File: src/rtl/rambus_pkg.sv
// rtl/rambus_pkg.sv - shared types and widths for the rambus Wishbone master
package rambus_pkg;

    localparam int RAM_WORD_AW = 8;
    localparam int DATA_W      = 32;
    localparam int SEL_W       = 4;

    typedef enum logic [1:0] {
        IDLE = 2'd0,
        BUS  = 2'd1,
        RESP = 2'd2
    } state_t;

endpackage

File: src/rtl/rambus_rst_sync.sv
// rtl/rambus_rst_sync.sv - 2-flop reset synchroniser, async assert / sync deassert
module rambus_rst_sync (
    input  logic clk,
    input  logic rst_n,
    output logic rst_o
);

    logic [1:0] sync_q;

    always_ff @(posedge clk or negedge rst_n) begin
        if (!rst_n) begin
            sync_q <= 2'b11;
        end else begin
            sync_q <= {sync_q[0], 1'b0};
        end
    end

    assign rst_o = sync_q[1];

endmodule

File: src/rtl/rambus_wb_master.sv
// rtl/rambus_wb_master.sv - single-request Wishbone classic master for the rambus RAM
// Optional ack timeout enabled by RAMBUS_TIMEOUT_EN.
module rambus_wb_master
    import rambus_pkg::*;
#(
    parameter int ADDR_WIDTH = 10,
    parameter int TIMEOUT    = 16
) (
    input  logic                   wb_clk_i,
    input  logic                   wb_rst_ni,
    input  logic                   req_valid_i,
    output logic                   req_ready_o,
    input  logic                   req_we_i,
    input  logic [SEL_W-1:0]       req_sel_i,
    input  logic [RAM_WORD_AW-1:0] req_adr_i,
    input  logic [DATA_W-1:0]      req_dat_i,
    output logic                   rsp_valid_o,
    output logic [DATA_W-1:0]      rsp_dat_o,
    output logic                   rsp_err_o,
    output logic                   rambus_wb_clk_o,
    output logic                   rambus_wb_rst_o,
    output logic                   rambus_wb_cyc_o,
    output logic                   rambus_wb_stb_o,
    output logic                   rambus_wb_we_o,
    output logic [SEL_W-1:0]       rambus_wb_sel_o,
    output logic [DATA_W-1:0]      rambus_wb_dat_o,
    output logic [ADDR_WIDTH-1:0]  rambus_wb_adr_o,
    input  logic                   rambus_wb_ack_i,
    input  logic [DATA_W-1:0]      rambus_wb_dat_i
);

    state_t state_q, state_d;

    logic                  we_q;
    logic [SEL_W-1:0]      sel_q;
    logic [DATA_W-1:0]     dat_q;
    logic [ADDR_WIDTH-1:0] adr_q;
    logic [DATA_W-1:0]     rsp_dat_q;
    logic                  accept;
    logic                  bus_ack;
    logic                  bus_tmo;

    assign accept  = (state_q == IDLE) && req_valid_i;
    assign bus_ack = (state_q == BUS) && rambus_wb_ack_i;

`ifdef RAMBUS_TIMEOUT_EN
    localparam int CNT_W = $clog2(TIMEOUT + 1);

    logic [CNT_W-1:0] cnt_q;
    logic             rsp_err_q;

    // Ack in the last allowed cycle still wins over the timeout.
    assign bus_tmo = (state_q == BUS) && !rambus_wb_ack_i && (cnt_q == CNT_W'(TIMEOUT - 1));

    always_ff @(posedge wb_clk_i or negedge wb_rst_ni) begin
        if (!wb_rst_ni) begin
            cnt_q     <= '0;
            rsp_err_q <= 1'b0;
        end else begin
            cnt_q <= (state_q == BUS) ? cnt_q + 1'b1 : '0;
            if (bus_ack) begin
                rsp_err_q <= 1'b0;
            end else if (bus_tmo) begin
                rsp_err_q <= 1'b1;
            end
        end
    end

    assign rsp_err_o = rsp_err_q;
`else
    assign bus_tmo   = 1'b0;
    assign rsp_err_o = 1'b0;
`endif

    always_ff @(posedge wb_clk_i or negedge wb_rst_ni) begin
        if (!wb_rst_ni) begin
            state_q <= IDLE;
        end else begin
            state_q <= state_d;
        end
    end

    always_comb begin
        state_d = state_q;
        case (state_q)
            IDLE:    if (req_valid_i) state_d = BUS;
            BUS:     if (bus_ack || bus_tmo) state_d = RESP;
            RESP:    state_d = IDLE;
            default: state_d = IDLE;
        endcase
    end

    always_ff @(posedge wb_clk_i or negedge wb_rst_ni) begin
        if (!wb_rst_ni) begin
            we_q      <= 1'b0;
            sel_q     <= '0;
            dat_q     <= '0;
            adr_q     <= '0;
            rsp_dat_q <= '0;
        end else begin
            if (accept) begin
                we_q  <= req_we_i;
                sel_q <= req_sel_i;
                dat_q <= req_dat_i;
                adr_q <= ADDR_WIDTH'({req_adr_i, 2'b00});
            end
            if (bus_ack) begin
                rsp_dat_q <= we_q ? '0 : rambus_wb_dat_i;
            end else if (bus_tmo) begin
                rsp_dat_q <= '0;
            end
        end
    end

    rambus_rst_sync u_rst_sync (
        .clk   (wb_clk_i),
        .rst_n (wb_rst_ni),
        .rst_o (rambus_wb_rst_o)
    );

    assign req_ready_o     = (state_q == IDLE);
    assign rsp_valid_o     = (state_q == RESP);
    assign rsp_dat_o       = rsp_dat_q;
    assign rambus_wb_clk_o = wb_clk_i;
    assign rambus_wb_cyc_o = (state_q == BUS);
    assign rambus_wb_stb_o = (state_q == BUS);
    assign rambus_wb_we_o  = we_q;
    assign rambus_wb_sel_o = sel_q;
    assign rambus_wb_dat_o = dat_q;
    assign rambus_wb_adr_o = adr_q;

endmodule

File: config.mk
export PLATFORM = asap7
export DESIGN_NAME = rambus_wb_master
export DESIGN_NICKNAME = d
export VERILOG_FILES = /design/src/rtl/rambus_pkg.sv /design/src/rtl/rambus_rst_sync.sv /design/src/rtl/rambus_wb_master.sv
export SDC_FILE = /design/constraint.sdc
export NUM_CORES = 1
export LEC_CHECK = 0
export BUFFER_PORTS_ARGS = -buffer_cell BUFx4_ASAP7_75t_R
export CAP_MARGIN = 20
export CORE_UTILIZATION = 35
export CORNER = WC
export DETAILED_ROUTE_END_ITERATION = 8
export PLACE_DENSITY = 0.62
export SLEW_MARGIN = 10
export SYNTH_ARGS = -nofsm -noshare
export SYNTH_HDL_FRONTEND = slang
export SYNTH_SLANG_ARGS = --single-unit
File: constraint.sdc
# times in ps, capacitances in fF
create_clock -name wb_clk_i -period 340 [get_ports wb_clk_i]
set_input_delay 68 -clock wb_clk_i [delete_from_list [all_inputs] [get_ports wb_clk_i]]
set_output_delay 68 -clock wb_clk_i [all_outputs]
set_load 1 [all_outputs]
==> results of run 1 <==
-- layer usage --
metal	track usage	routed length, um	vias up
M1	-	-	1603
M2	0.172	505	2281
M3	0.132	578	335
M4	0.0508	194	78
M5	0.0373	71	0
M6	0	0	0
M7	0	0	-
-- how the worst min path moves through the flow --
stage                         startpoint                    to  slack, ps  cells past startpoint
CTS                        req_dat_i[31]   rambus_wb_dat_o[31]          4                      2
finish                         wb_rst_ni    rambus_wb_sel_o[2]         12                      2
detailed placement  u_rst_sync.sync_q[0]  u_rst_sync.sync_q[1]         70                      1
global placement    u_rst_sync.sync_q[0]  u_rst_sync.sync_q[1]         68                      1
global route                   wb_rst_ni    rambus_wb_sel_o[2]          6                      2
floorplan                      wb_rst_ni  u_rst_sync.sync_q[0]         25                      0
-- power groups by stage --
stage	combinational [mW]	sequential, mW	clock [mW]
2_1_floorplan	0.325	0.430	0.00352
3_3_place_gp	0.545	0.438	0.00527
3_5_place_dp	0.551	0.438	0.00527
4_1_cts	0.586	0.433	0.159
5_1_grt	0.642	0.439	0.168
6_report	0.611	0.432	0.157
-- per-stage QoR --
step                      setup TNS, ps  hold slack (ps)  utilization  cells  setup WS [ps]
after CTS                         -1362             4.41        0.523    712          -36.8
final                             -1241             11.6        0.536    727          -25.9
after floorplan                       0             25.2            -    442           13.2
after detailed placement              0             70.4        0.499    681           13.8
after global routing              -2107             5.73        0.536    727          -37.1
after global placement                0             68.4        0.499    681           18.2
-- Yosys cell counts --
cell type,count
AO21x2,8
TIEHIx1,1
AND3x4,1
NAND2x1,1
NOR2x1,45
TIELOx1,1
BUFx12f,6
AO21x1,69
BUFx6f,4
BUFx2,18
BUFx3,4
AND2x2,3
DFFASRHQNx1,81
OA211x2,1
INVx1,81
AND5x1,32
INVx2,1
INVx3,1
OR3x1,1
-- flip-flops by register name, indices dropped and copies added, names as in the netlist --
register / count
rambus_wb_adr_o: 8
rambus_wb_dat_o: 32
rambus_wb_sel_o: 4
rambus_wb_we_o: 1
rsp_dat_o: 32
state_q: 2
u_rst_sync.sync_q: 2
-- layout make-up --
| cell class | instances | area [um2] | area share |
|---|---|---|---|
| Sequential cell | 81 | 30.7 | 0.383 |
| Tap cell | 90 | 2.62 | 0.0327 |
| Clock buffer | 14 | 1.75 | 0.0218 |
| Clock inverter | 4 | 0.292 | 0.00363 |
| Multi-Input combinational cell | 162 | 15.6 | 0.194 |
| Tie cell | 85 | 3.72 | 0.0463 |
| Timing Repair Buffer | 208 | 21.9 | 0.273 |
| Inverter | 83 | 3.70 | 0.0462 |
-- timing repair --
action	CTS	global route
setup endpoints to repair	6	74
setup buffers	10	11
pin swaps	1	1
hold buffers	3	1
endpoints found under the hold margin	8	1
resized for setup	33	19
gates cloned	2	3
-- kinds of logic after synthesis --
kind of cell | synth area share
AOI/OAI and AO/OA | 0.130
DFF | 0.573
buffers and inverters | 0.140
other | 0.00163
and+or+nand+nor | 0.155
-- worst max-delay path, delay by kind of cell (launching register included) --
kind            cells  cell delay, ps
compound gates      1              26
simple gates        2              70
buf+inv             3             125
flops               1             115
==> flow_summary_export.csv, run 1 <==
group,metric,value,unit
clock_network,htree_levels,3,
synthesis,netlist_area,53.6,um2
floorplanning,die_w,14.4,um
global_routing,grt_overflow,0,
clock_network,path_clk_slew,54,ps
clock_network,cts-root-buf,"BUFx4",
power_and_ir_drop,switching_share,0.320,
cells_and_area,final_cell_area,80.2,um2
critical_path,critPathMaxStageDelay,115,ps
global_routing,grt_max_degree,32,
critical_path,rrSetupSlack,-26,ps
route,drtPass1Iterations,4,
critical_path,worstSetupPathType,"flip-flop to flip-flop",
critical_path,reg2reg_depth,6,
floorplanning,die_h,14.4,um
cells_and_area,final_cell_mix,"163 x BUFx4, 81 x DFFASRHQNx1, 81 x TIEHIx1",
critical_path,cpMaxStageDelayCell,"DFFASRHQNx1",
route,wl,1350,um
sta,period_share,1.08,
cells_and_area,num_antenna_cells,0,
critical_path,worstPathRequired,389,ps
placed_design,globalplace.congestion,0.569,
cells_and_area,fillers,797,
global_routing,grt_usage,0.0783,
synthesis,ys_seq_area_frac,0.573,
sta,layout_min_cycle_time,366,ps
critical_path,crit_fanout,6,
power_and_ir_drop,p_switching,384,uW
clock_network,cts_made_buffers,9,
min_path,min_path_type,"primary input to async pin",
critical_path,cp-startpoint,"state_q[1]",
sta,finalSetupViolations,73,
sta,hold_viol,0,
power_and_ir_drop,combPwrFrac,0.510,
route,vias,4297,
sta,slew_headroom,0.608,
floorplanning,top_level_ports,167,
power_and_ir_drop,power_density,14900,nW/um2
route,drc,0,
critical_path,cp-end-kind,"flip-flop",
synthesis,avgSynthCellArea,0.149,um2
clock_network,cts_tree,"done",
synthesis,ys.warnings.count,1,
global_routing,grt_first_pass_wirelength,2060,um
synthesis,synth.largest_area_cell,"DFFASRHQNx1",
placed_design,port-buffer-count,163,
sta,clock_skew,24.1,ps
floorplanning,rows,45,
placed_design,placed_area,74.6,um2
power_and_ir_drop,power_frac_clock,0.131,
floorplanning,start_util,0.358,
sta,rsz0062_at_grt,"true",
sta,layout_setup_ws,-25.9,ps
cells_and_area,area_delta_synth_final,49.8,%
global_routing,grt_pass1_vias,4143,
power_and_ir_drop,p_seq_frac,0.360,
synthesis,yosys-top-cells-area,"DFFASRHQNx1 57%, AO21x1 11%, NOR2x1 7.3%",
power_and_ir_drop,p_int,814,uW
cells_and_area,final_common_cell,"BUFx4",
clock_network,ctsLongestPathBuffers,2,
cells_and_area,layout-drive-gt1-share,0.383,
floorplanning,coreArea,150,um2
critical_path,path_common_cell,"BUFx2",
power_and_ir_drop,p_total,1.20,mW
cells_and_area,num-nets-final,713,
route,first_iter_violations,168,
critical_path,reg2reg_to,"rambus_wb_dat_o[15]",
route,ant_nets,0,
synthesis,synth_cells,359,
route,vias_per_cell,5.91,
synthesis,ys_seq_elements,81,
power_and_ir_drop,max-vdd-ir-drop,3.02,mV
critical_path,cp.arrival,415,ps
power_and_ir_drop,power.leakage,864,nW
critical_path,crit_end,"rambus_wb_dat_o[15]",
sta,worst_slew_pin_slew,126,ps
run_status,violations,"negative setup slack",
synthesis,synth_top_area_frac,0.573,
critical_path,r2r_start,"state_q[1]",
job,cap_violations,0,
critical_path,start_kind,"flip-flop",
sta,timing.fmax,2730,MHz
route,wl_per_cell,1.86,um
run_status,status,"finished, violations left",
floorplanning,die_area,207,um2
sta,finalMaxSlewViolations,0,
critical_path,cp_cell_sequence,"BUFx2 > BUFx2 > AND3x4 > BUFx2 > NOR2x1 > AO21x1",
synthesis,synth_cell_type_count,19,
placed_design,hpwlAfterDp,949,um
clock_network,clk_latency,96,ps
Note: power is estimated with default switching activity, not from simulation.
==> inputs of run 2 (changes only) <==
--- a/config.mk
+++ b/config.mk
@@ -9,7 +9,9 @@
 export CAP_MARGIN = 20
 export CORE_UTILIZATION = 35
 export CORNER = WC
+export CTS_BUF_LIST = BUFx16f_ASAP7_75t_R
 export DETAILED_ROUTE_END_ITERATION = 8
+export GPL_ROUTABILITY_DRIVEN = 1
 export PLACE_DENSITY = 0.62
 export SLEW_MARGIN = 10
 export SYNTH_ARGS = -nofsm -noshare
==> constraint.sdc (replaced) <==
# times in ps, capacitances in fF
create_clock -name wb_clk_i -period 340 [get_ports wb_clk_i]
set_input_delay 34 -clock wb_clk_i [delete_from_list [all_inputs] [get_ports wb_clk_i]]
set_output_delay 34 -clock wb_clk_i [all_outputs]
set_load 1 [all_outputs]
==> run 2 against run 1 <==
  * The run still ends with negative setup slack unresolved
  * Design area is 5.1% higher
  * Sequential cell count stayed put
  * Die area unchanged
  * Clock skew down 20 ps
  * Cell count up 3.9%
  * Sequential power is essentially flat
  * Worst hold slack got worse by 1.9 ps
  * Non-clock buffer count grew 27
  * Combinational power is 3% lower
  * First-iteration DRC count shrank 52%
==> flow_summary_export.csv, run 2 (synthesized netlist as in run 1, its figures left out) <==
group,metric,value,unit
power_and_ir_drop,p_total,1.32,mW
cells_and_area,area_delta_synth_final,57.4,%
sta,slew_headroom,0.372,
min_path,min_path_type,"primary input to flip-flop",
cells_and_area,final_common_cell,"BUFx4",
floorplanning,die_area,207,um2
global_routing,grt_overflow,0,
sta,finalSetupViolations,2,
clock_network,cts_tree,"done",
min_path,holdPathEnd,"state_q[0]",
cells_and_area,num_antenna_cells,0,
floorplanning,die_w,14.4,um
critical_path,crit_fanout,3,
route,ant_nets,0,
sta,layout_min_cycle_time,342,ps
route,drtPass1Iterations,4,
sta,hold_viol,0,
global_routing,grt_usage,0.0788,
critical_path,worstSetupPathType,"flip-flop to output pin",
global_routing,grt_max_degree,35,
cells_and_area,finalNonFillerCells,755,
run_status,status,"finished, violations left",
power_and_ir_drop,power_density,15600,nW/um2
global_routing,grt_pass1_vias,4310,
floorplanning,die_h,14.4,um
placed_design,dp.cells,679,
placed_design,globalplace.congestion,0.561,
sta,clock_skew,4.53,ps
cells_and_area,layout-drive-gt1-share,0.400,
route,dr_wl_m4,182,um
run_status,violations,"negative setup slack",
route,wl_m2,487,um
sta,layout_setup_ws,-1.69,ps
min_path,min_path_cells,2,
sta,timing.fmax,2930,MHz
route,wl_per_cell,1.70,um
route,drc,0,
placed_design,hpwlAfterDp,936,um
cells_and_area,final_util,0.564,
critical_path,r2r_start,"state_q[0]",
route,vias,4357,
route,m3_length,537,um
critical_path,cp-end-kind,"output pin",
floorplanning,coreArea,150,um2
global_routing,grt_first_pass_wirelength,2080,um
cells_and_area,final_cell_mix,"160 x BUFx4, 85 x INVx1, 81 x DFFASRHQNx1, 81 x TIEHIx1, 69 x AO21x1",
route,wl,1290,um
sta,rsz0062_at_grt,"true",
cells_and_area,num-nets-final,741,
clock_network,clk_latency,90,ps
sta,finalMaxSlewViolations,0,
floorplanning,top_level_ports,167,
floorplanning,start_util,0.358,
floorplanning,rows,45,
critical_path,worstPathRequired,306,ps
power_and_ir_drop,max-vdd-ir-drop,3.61,mV
sta,worst_slew_pin_slew,201,ps
critical_path,reg2reg_to,"rambus_wb_dat_o[18]",
placed_design,port-buffer-count,163,
power_and_ir_drop,power.leakage,939,nW
min_path,hp-start,"req_valid_i",
job,cap_violations,0,
critical_path,cp.arrival,308,ps
clock_network,path_clk_slew,15,ps
sta,period_share,1.00,
route,vias_per_cell,5.77,
critical_path,rrSetupSlack,10,ps
critical_path,reg2reg_depth,5,
critical_path,start_kind,"flip-flop",
route,first_iter_violations,80,
run 2: area by class of cell:
type                            count  area, um2
Sequential cell                    81       30.7
Inverter                           83       3.72
Fill cell                         784       65.3
Tap cell                           90       2.62
Tie cell                           85       3.72
Multi-Input combinational cell    161       15.4
Clock buffer                       13       3.95
Timing Repair Buffer              235       23.8
Clock inverter                      7      0.379
run 2: worst max-delay path by stage:
stage / from / to / slack, ps / depth (start not counted)
final: state_q[1] / rsp_valid_o / -2 / 5
after global routing: state_q[1] / rsp_valid_o / -11 / 5
after CTS: state_q[1] / rsp_valid_o / -6 / 5
after detailed placement: state_q[1] / rsp_dat_o[14] / 23 / 4
after global placement: state_q[1] / rsp_dat_o[15] / 27 / 4
after floorplan: state_q[0] / rsp_dat_o[11] / 27 / 4
run 2: report_power, final:
group | switching, mW | leakage, nW | internal [mW]
logic | 0.235 | 666 | 0.357
clock network | 0.0940 | 90.8 | 0.197
registers | 0.0613 | 183 | 0.373
total | 0.390 | 939 | 0.927
run 2: per-layer routing:
layer	vias up	share of wire	track usage
M2	2263	0.38	0.171
M6	0	0	0
M7	-	0	0
M4	79	0.14	0.0489
M1	1657	-	-
M5	0	0.061	0.0422
M3	358	0.42	0.132
run 2: repair_timing:
action	in CTS	in global routing
hold buffers	49	0
resized for setup	22	12
hold endpoints to repair	75	0
setup endpoints to repair	5	64
setup buffers	5	2
gates cloned	1	1
pin swaps	0	1
run 2: metrics by stage:
| step | instance area, um2 | hold slack (ps) | setup slack, ps | TNS [ps] |
|---|---|---|---|---|
| 4_1_cts | 83.3 | 6.21 | -5.66 | -16.6 |
| 3_5_place_dp | 74.4 | 61.9 | 22.5 | 0 |
| 6_report | 84.3 | 9.66 | -1.69 | -3.27 |
| 2_1_floorplan | 57.2 | -8.84 | 26.7 | 0 |
| 3_3_place_gp | 74.4 | 61.9 | 26.8 | 0 |
| 5_1_grt | 84.3 | 4.88 | -10.6 | -37.3 |
run 2: critical path: stages, from the launching register on:
cell and delay [ps]:
DFFASRHQNx1 96, BUFx6f 40, BUFx12f 26, INVx5 9
AND2x4 25, BUFx6f 22
==> inputs of run 3 (changes only) <==
--- a/config.mk
+++ b/config.mk
@@ -10,9 +10,10 @@
 export CORE_UTILIZATION = 35
 export CORNER = WC
 export CTS_BUF_LIST = BUFx16f_ASAP7_75t_R
+export CTS_CLUSTER_SIZE = 24
 export DETAILED_ROUTE_END_ITERATION = 8
 export GPL_ROUTABILITY_DRIVEN = 1
-export PLACE_DENSITY = 0.62
+export PLACE_DENSITY = 0.65
 export SLEW_MARGIN = 10
 export SYNTH_ARGS = -nofsm -noshare
 export SYNTH_HDL_FRONTEND = slang
==> constraint.sdc (replaced) <==
# times in ps, capacitances in fF
create_clock -name wb_clk_i -period 310 [get_ports wb_clk_i]
set_input_delay 31 -clock wb_clk_i [delete_from_list [all_inputs] [get_ports wb_clk_i]]
set_output_delay 31 -clock wb_clk_i [all_outputs]
set_load 1 [all_outputs]
==> run 3 against run 2 <==
  * The run still ends with negative setup slack unresolved
  * Sequential cell count stayed put
  * Die area stayed put
  * Design area increased by 2.1%
  * Critical endpoint unchanged
  * Largest cell class unchanged
  * Largest power group unchanged
==> flow_summary_export.csv, run 3 (synthesized netlist as in run 1, its figures left out) <==
group,metric,value,unit
floorplanning,start_util,0.358,
floorplanning,die_area,207,um2
power_and_ir_drop,power.leakage,971,nW
critical_path,cp.arrival,309,ps
global_routing,grt_overflow,0,
route,drc,0,
cells_and_area,fillers,781,
route,dr_wl_m4,176,um
critical_path,rrSetupSlack,-28,ps
global_routing,top_usage_layer,"M2",
cells_and_area,final_cell_mix,"159 x BUFx4, 81 x INVx1, 81 x DFFASRHQNx1, 81 x TIEHIx1, 69 x AO21x1",
power_and_ir_drop,power_density,17200,nW/um2
clock_network,path_clk_slew,16,ps
global_routing,use_m3,0.131,
floorplanning,rows,45,
global_routing,grt_max_degree,33,
sta,hold_viol,0,
clock_network,cts_tree,"done",
sta,slew_headroom,0.294,
cells_and_area,area_delta_synth_final,60.6,%
cells_and_area,num-nets-final,756,
run_status,violations,"negative setup slack",
route,m3_length,583,um
critical_path,cp_cell_sequence,"BUFx3 > INVx3 > AND2x4 > BUFx6f",
global_routing,grt_usage,0.0783,
critical_path,cpMaxStageDelayCell,"DFFASRHQNx1",
sta,timing.fmax,2940,MHz
sta,layout_setup_ws,-29.8,ps
route,wl_m2,506,um
critical_path,cp-end-kind,"output pin",
power_and_ir_drop,p_total,1.48,mW
power_and_ir_drop,max-vdd-ir-drop,4.67,mV
job,cap_violations,0,
critical_path,critPathMaxStageDelay,113,ps
global_routing,m2_usage,0.171,
route,wl,1350,um
floorplanning,coreArea,150,um2
route,wl_per_cell,1.75,um
run_status,status,"finished, violations left",
sta,period_share,1.10,
critical_path,crit_buf_inv,3,
sta,clock_skew,3.95,ps
sta,finalSetupViolations,76,
cells_and_area,num_antenna_cells,0,
critical_path,worstPathRequired,279,ps
sta,layout_min_cycle_time,340,ps
route,vias,4448,
floorplanning,die_w,14.4,um
sta,worst_slew_pin_slew,226,ps
global_routing,grt_first_pass_wirelength,2050,um
placed_design,globalplace.congestion,0.550,
cells_and_area,layout-drive-gt1-share,0.426,
cells_and_area,final_util,0.575,
cells_and_area,final_common_cell,"BUFx4",
critical_path,crit_fanout,5,
clock_network,clk_latency,90,ps
global_routing,m4_usage,0.0468,
critical_path,start_kind,"flip-flop",
sta,holdWs,8.98,ps
route,drtPass1Iterations,4,
critical_path,worstSetupPathType,"flip-flop to output pin",
placed_design,port-buffer-count,163,
sta,rsz0062_at_grt,"true",
sta,finalMaxSlewViolations,0,
floorplanning,top_level_ports,167,
global_routing,grt_pass1_vias,4250,
min_path,min_path_type,"primary input to flip-flop",
critical_path,cp_top_family,"flip-flops",
placed_design,hpwlAfterDp,948,um
route,ant_nets,0,
floorplanning,die_h,14.4,um
route,vias_per_cell,5.79,
route,first_iter_violations,61,
run 3: cell count changes in the layout (fill, tap and decap cells not counted), moves of 2 or more:
cell     previous run  this run
INVx2               1         4
BUFx3               1        10
BUFx12f             6         4
NOR2x2              0         6
NOR2x1             45        39
BUFx6f             10        18
INVx1              85        81
run 3: repair_timing:
action | in CTS | in global routing
pin swaps | 20 | 7
setup buffers | 6 | 7
endpoints found under the hold margin | 78 | 0
hold buffers | 49 | 0
endpoints found under the setup margin | 9 | 80
gates resized for setup | 20 | 37
gates cloned | 1 | 3
run 3: area by class of cell:
cell class / instances / area (um2) / area share
tap: 90 / 2.62 / 0.0305
timing repair buffer: 249 / 25.1 / 0.292
clock inverter: 5 / 0.321 / 0.00373
clock buffer: 13 / 3.95 / 0.0459
multi-input combinational: 162 / 16.0 / 0.185
sequential: 81 / 30.7 / 0.357
tie: 85 / 3.72 / 0.0432
inverter: 83 / 3.67 / 0.0427
run 3: worst paths after layout:
path,start,depth (start not counted),end
setup / recovery,state_q[1],4,rsp_valid_o
hold / removal,req_dat_i[14],3,rambus_wb_dat_o[14]
setup reg to reg,state_q[1],5,rambus_wb_dat_o[5]
hold reg to reg,u_rst_sync.sync_q[0],1,u_rst_sync.sync_q[1]
max in group asynchronous,wb_rst_ni,5,rambus_wb_adr_o[5]
min in group asynchronous,wb_rst_ni,4,u_rst_sync.sync_q[0]
run 3: worst register-to-register path, delay by kind of cell (launching register included):
kind / cells / stage delay [ps]
AOI/OAI and AO/OA: 1 / 25
buffers and inverters: 2 / 91
DFF: 1 / 113
and+or+nand+nor: 2 / 75
run 3: through the flow:
stage | std cells | setup TNS [ps] | setup slack, ps | area, um2
after floorplan | 442 | -64.4 | -3.22 | 57.2
after global placement | 685 | 0 | 8.02 | 74.9
after detailed placement | 685 | 0 | 2.00 | 74.9
after CTS | 758 | -1268 | -31.8 | 83.6
after global routing | 768 | -2079 | -40.3 | 86.1
final | 768 | -1288 | -29.8 | 86.1
run 3: report_power, final:
part / internal, mW / total (mW) / switching, mW / leakage, nW
sequential: 0.409 / 0.481 / 0.0710 / 183
combinational: 0.412 / 0.677 / 0.265 / 697
clock: 0.216 / 0.319 / 0.104 / 90.8
total: 1.04 / 1.48 / 0.439 / 971
run 3: routing by layer:
| layer | share of wire | up-vias |
|---|---|---|
| M7 | 0 | - |
| M6 | 0 | 0 |
| M5 | 0.057 | 0 |
| M4 | 0.13 | 78 |
| M3 | 0.43 | 356 |
| M2 | 0.38 | 2327 |
| M1 | - | 1687 |
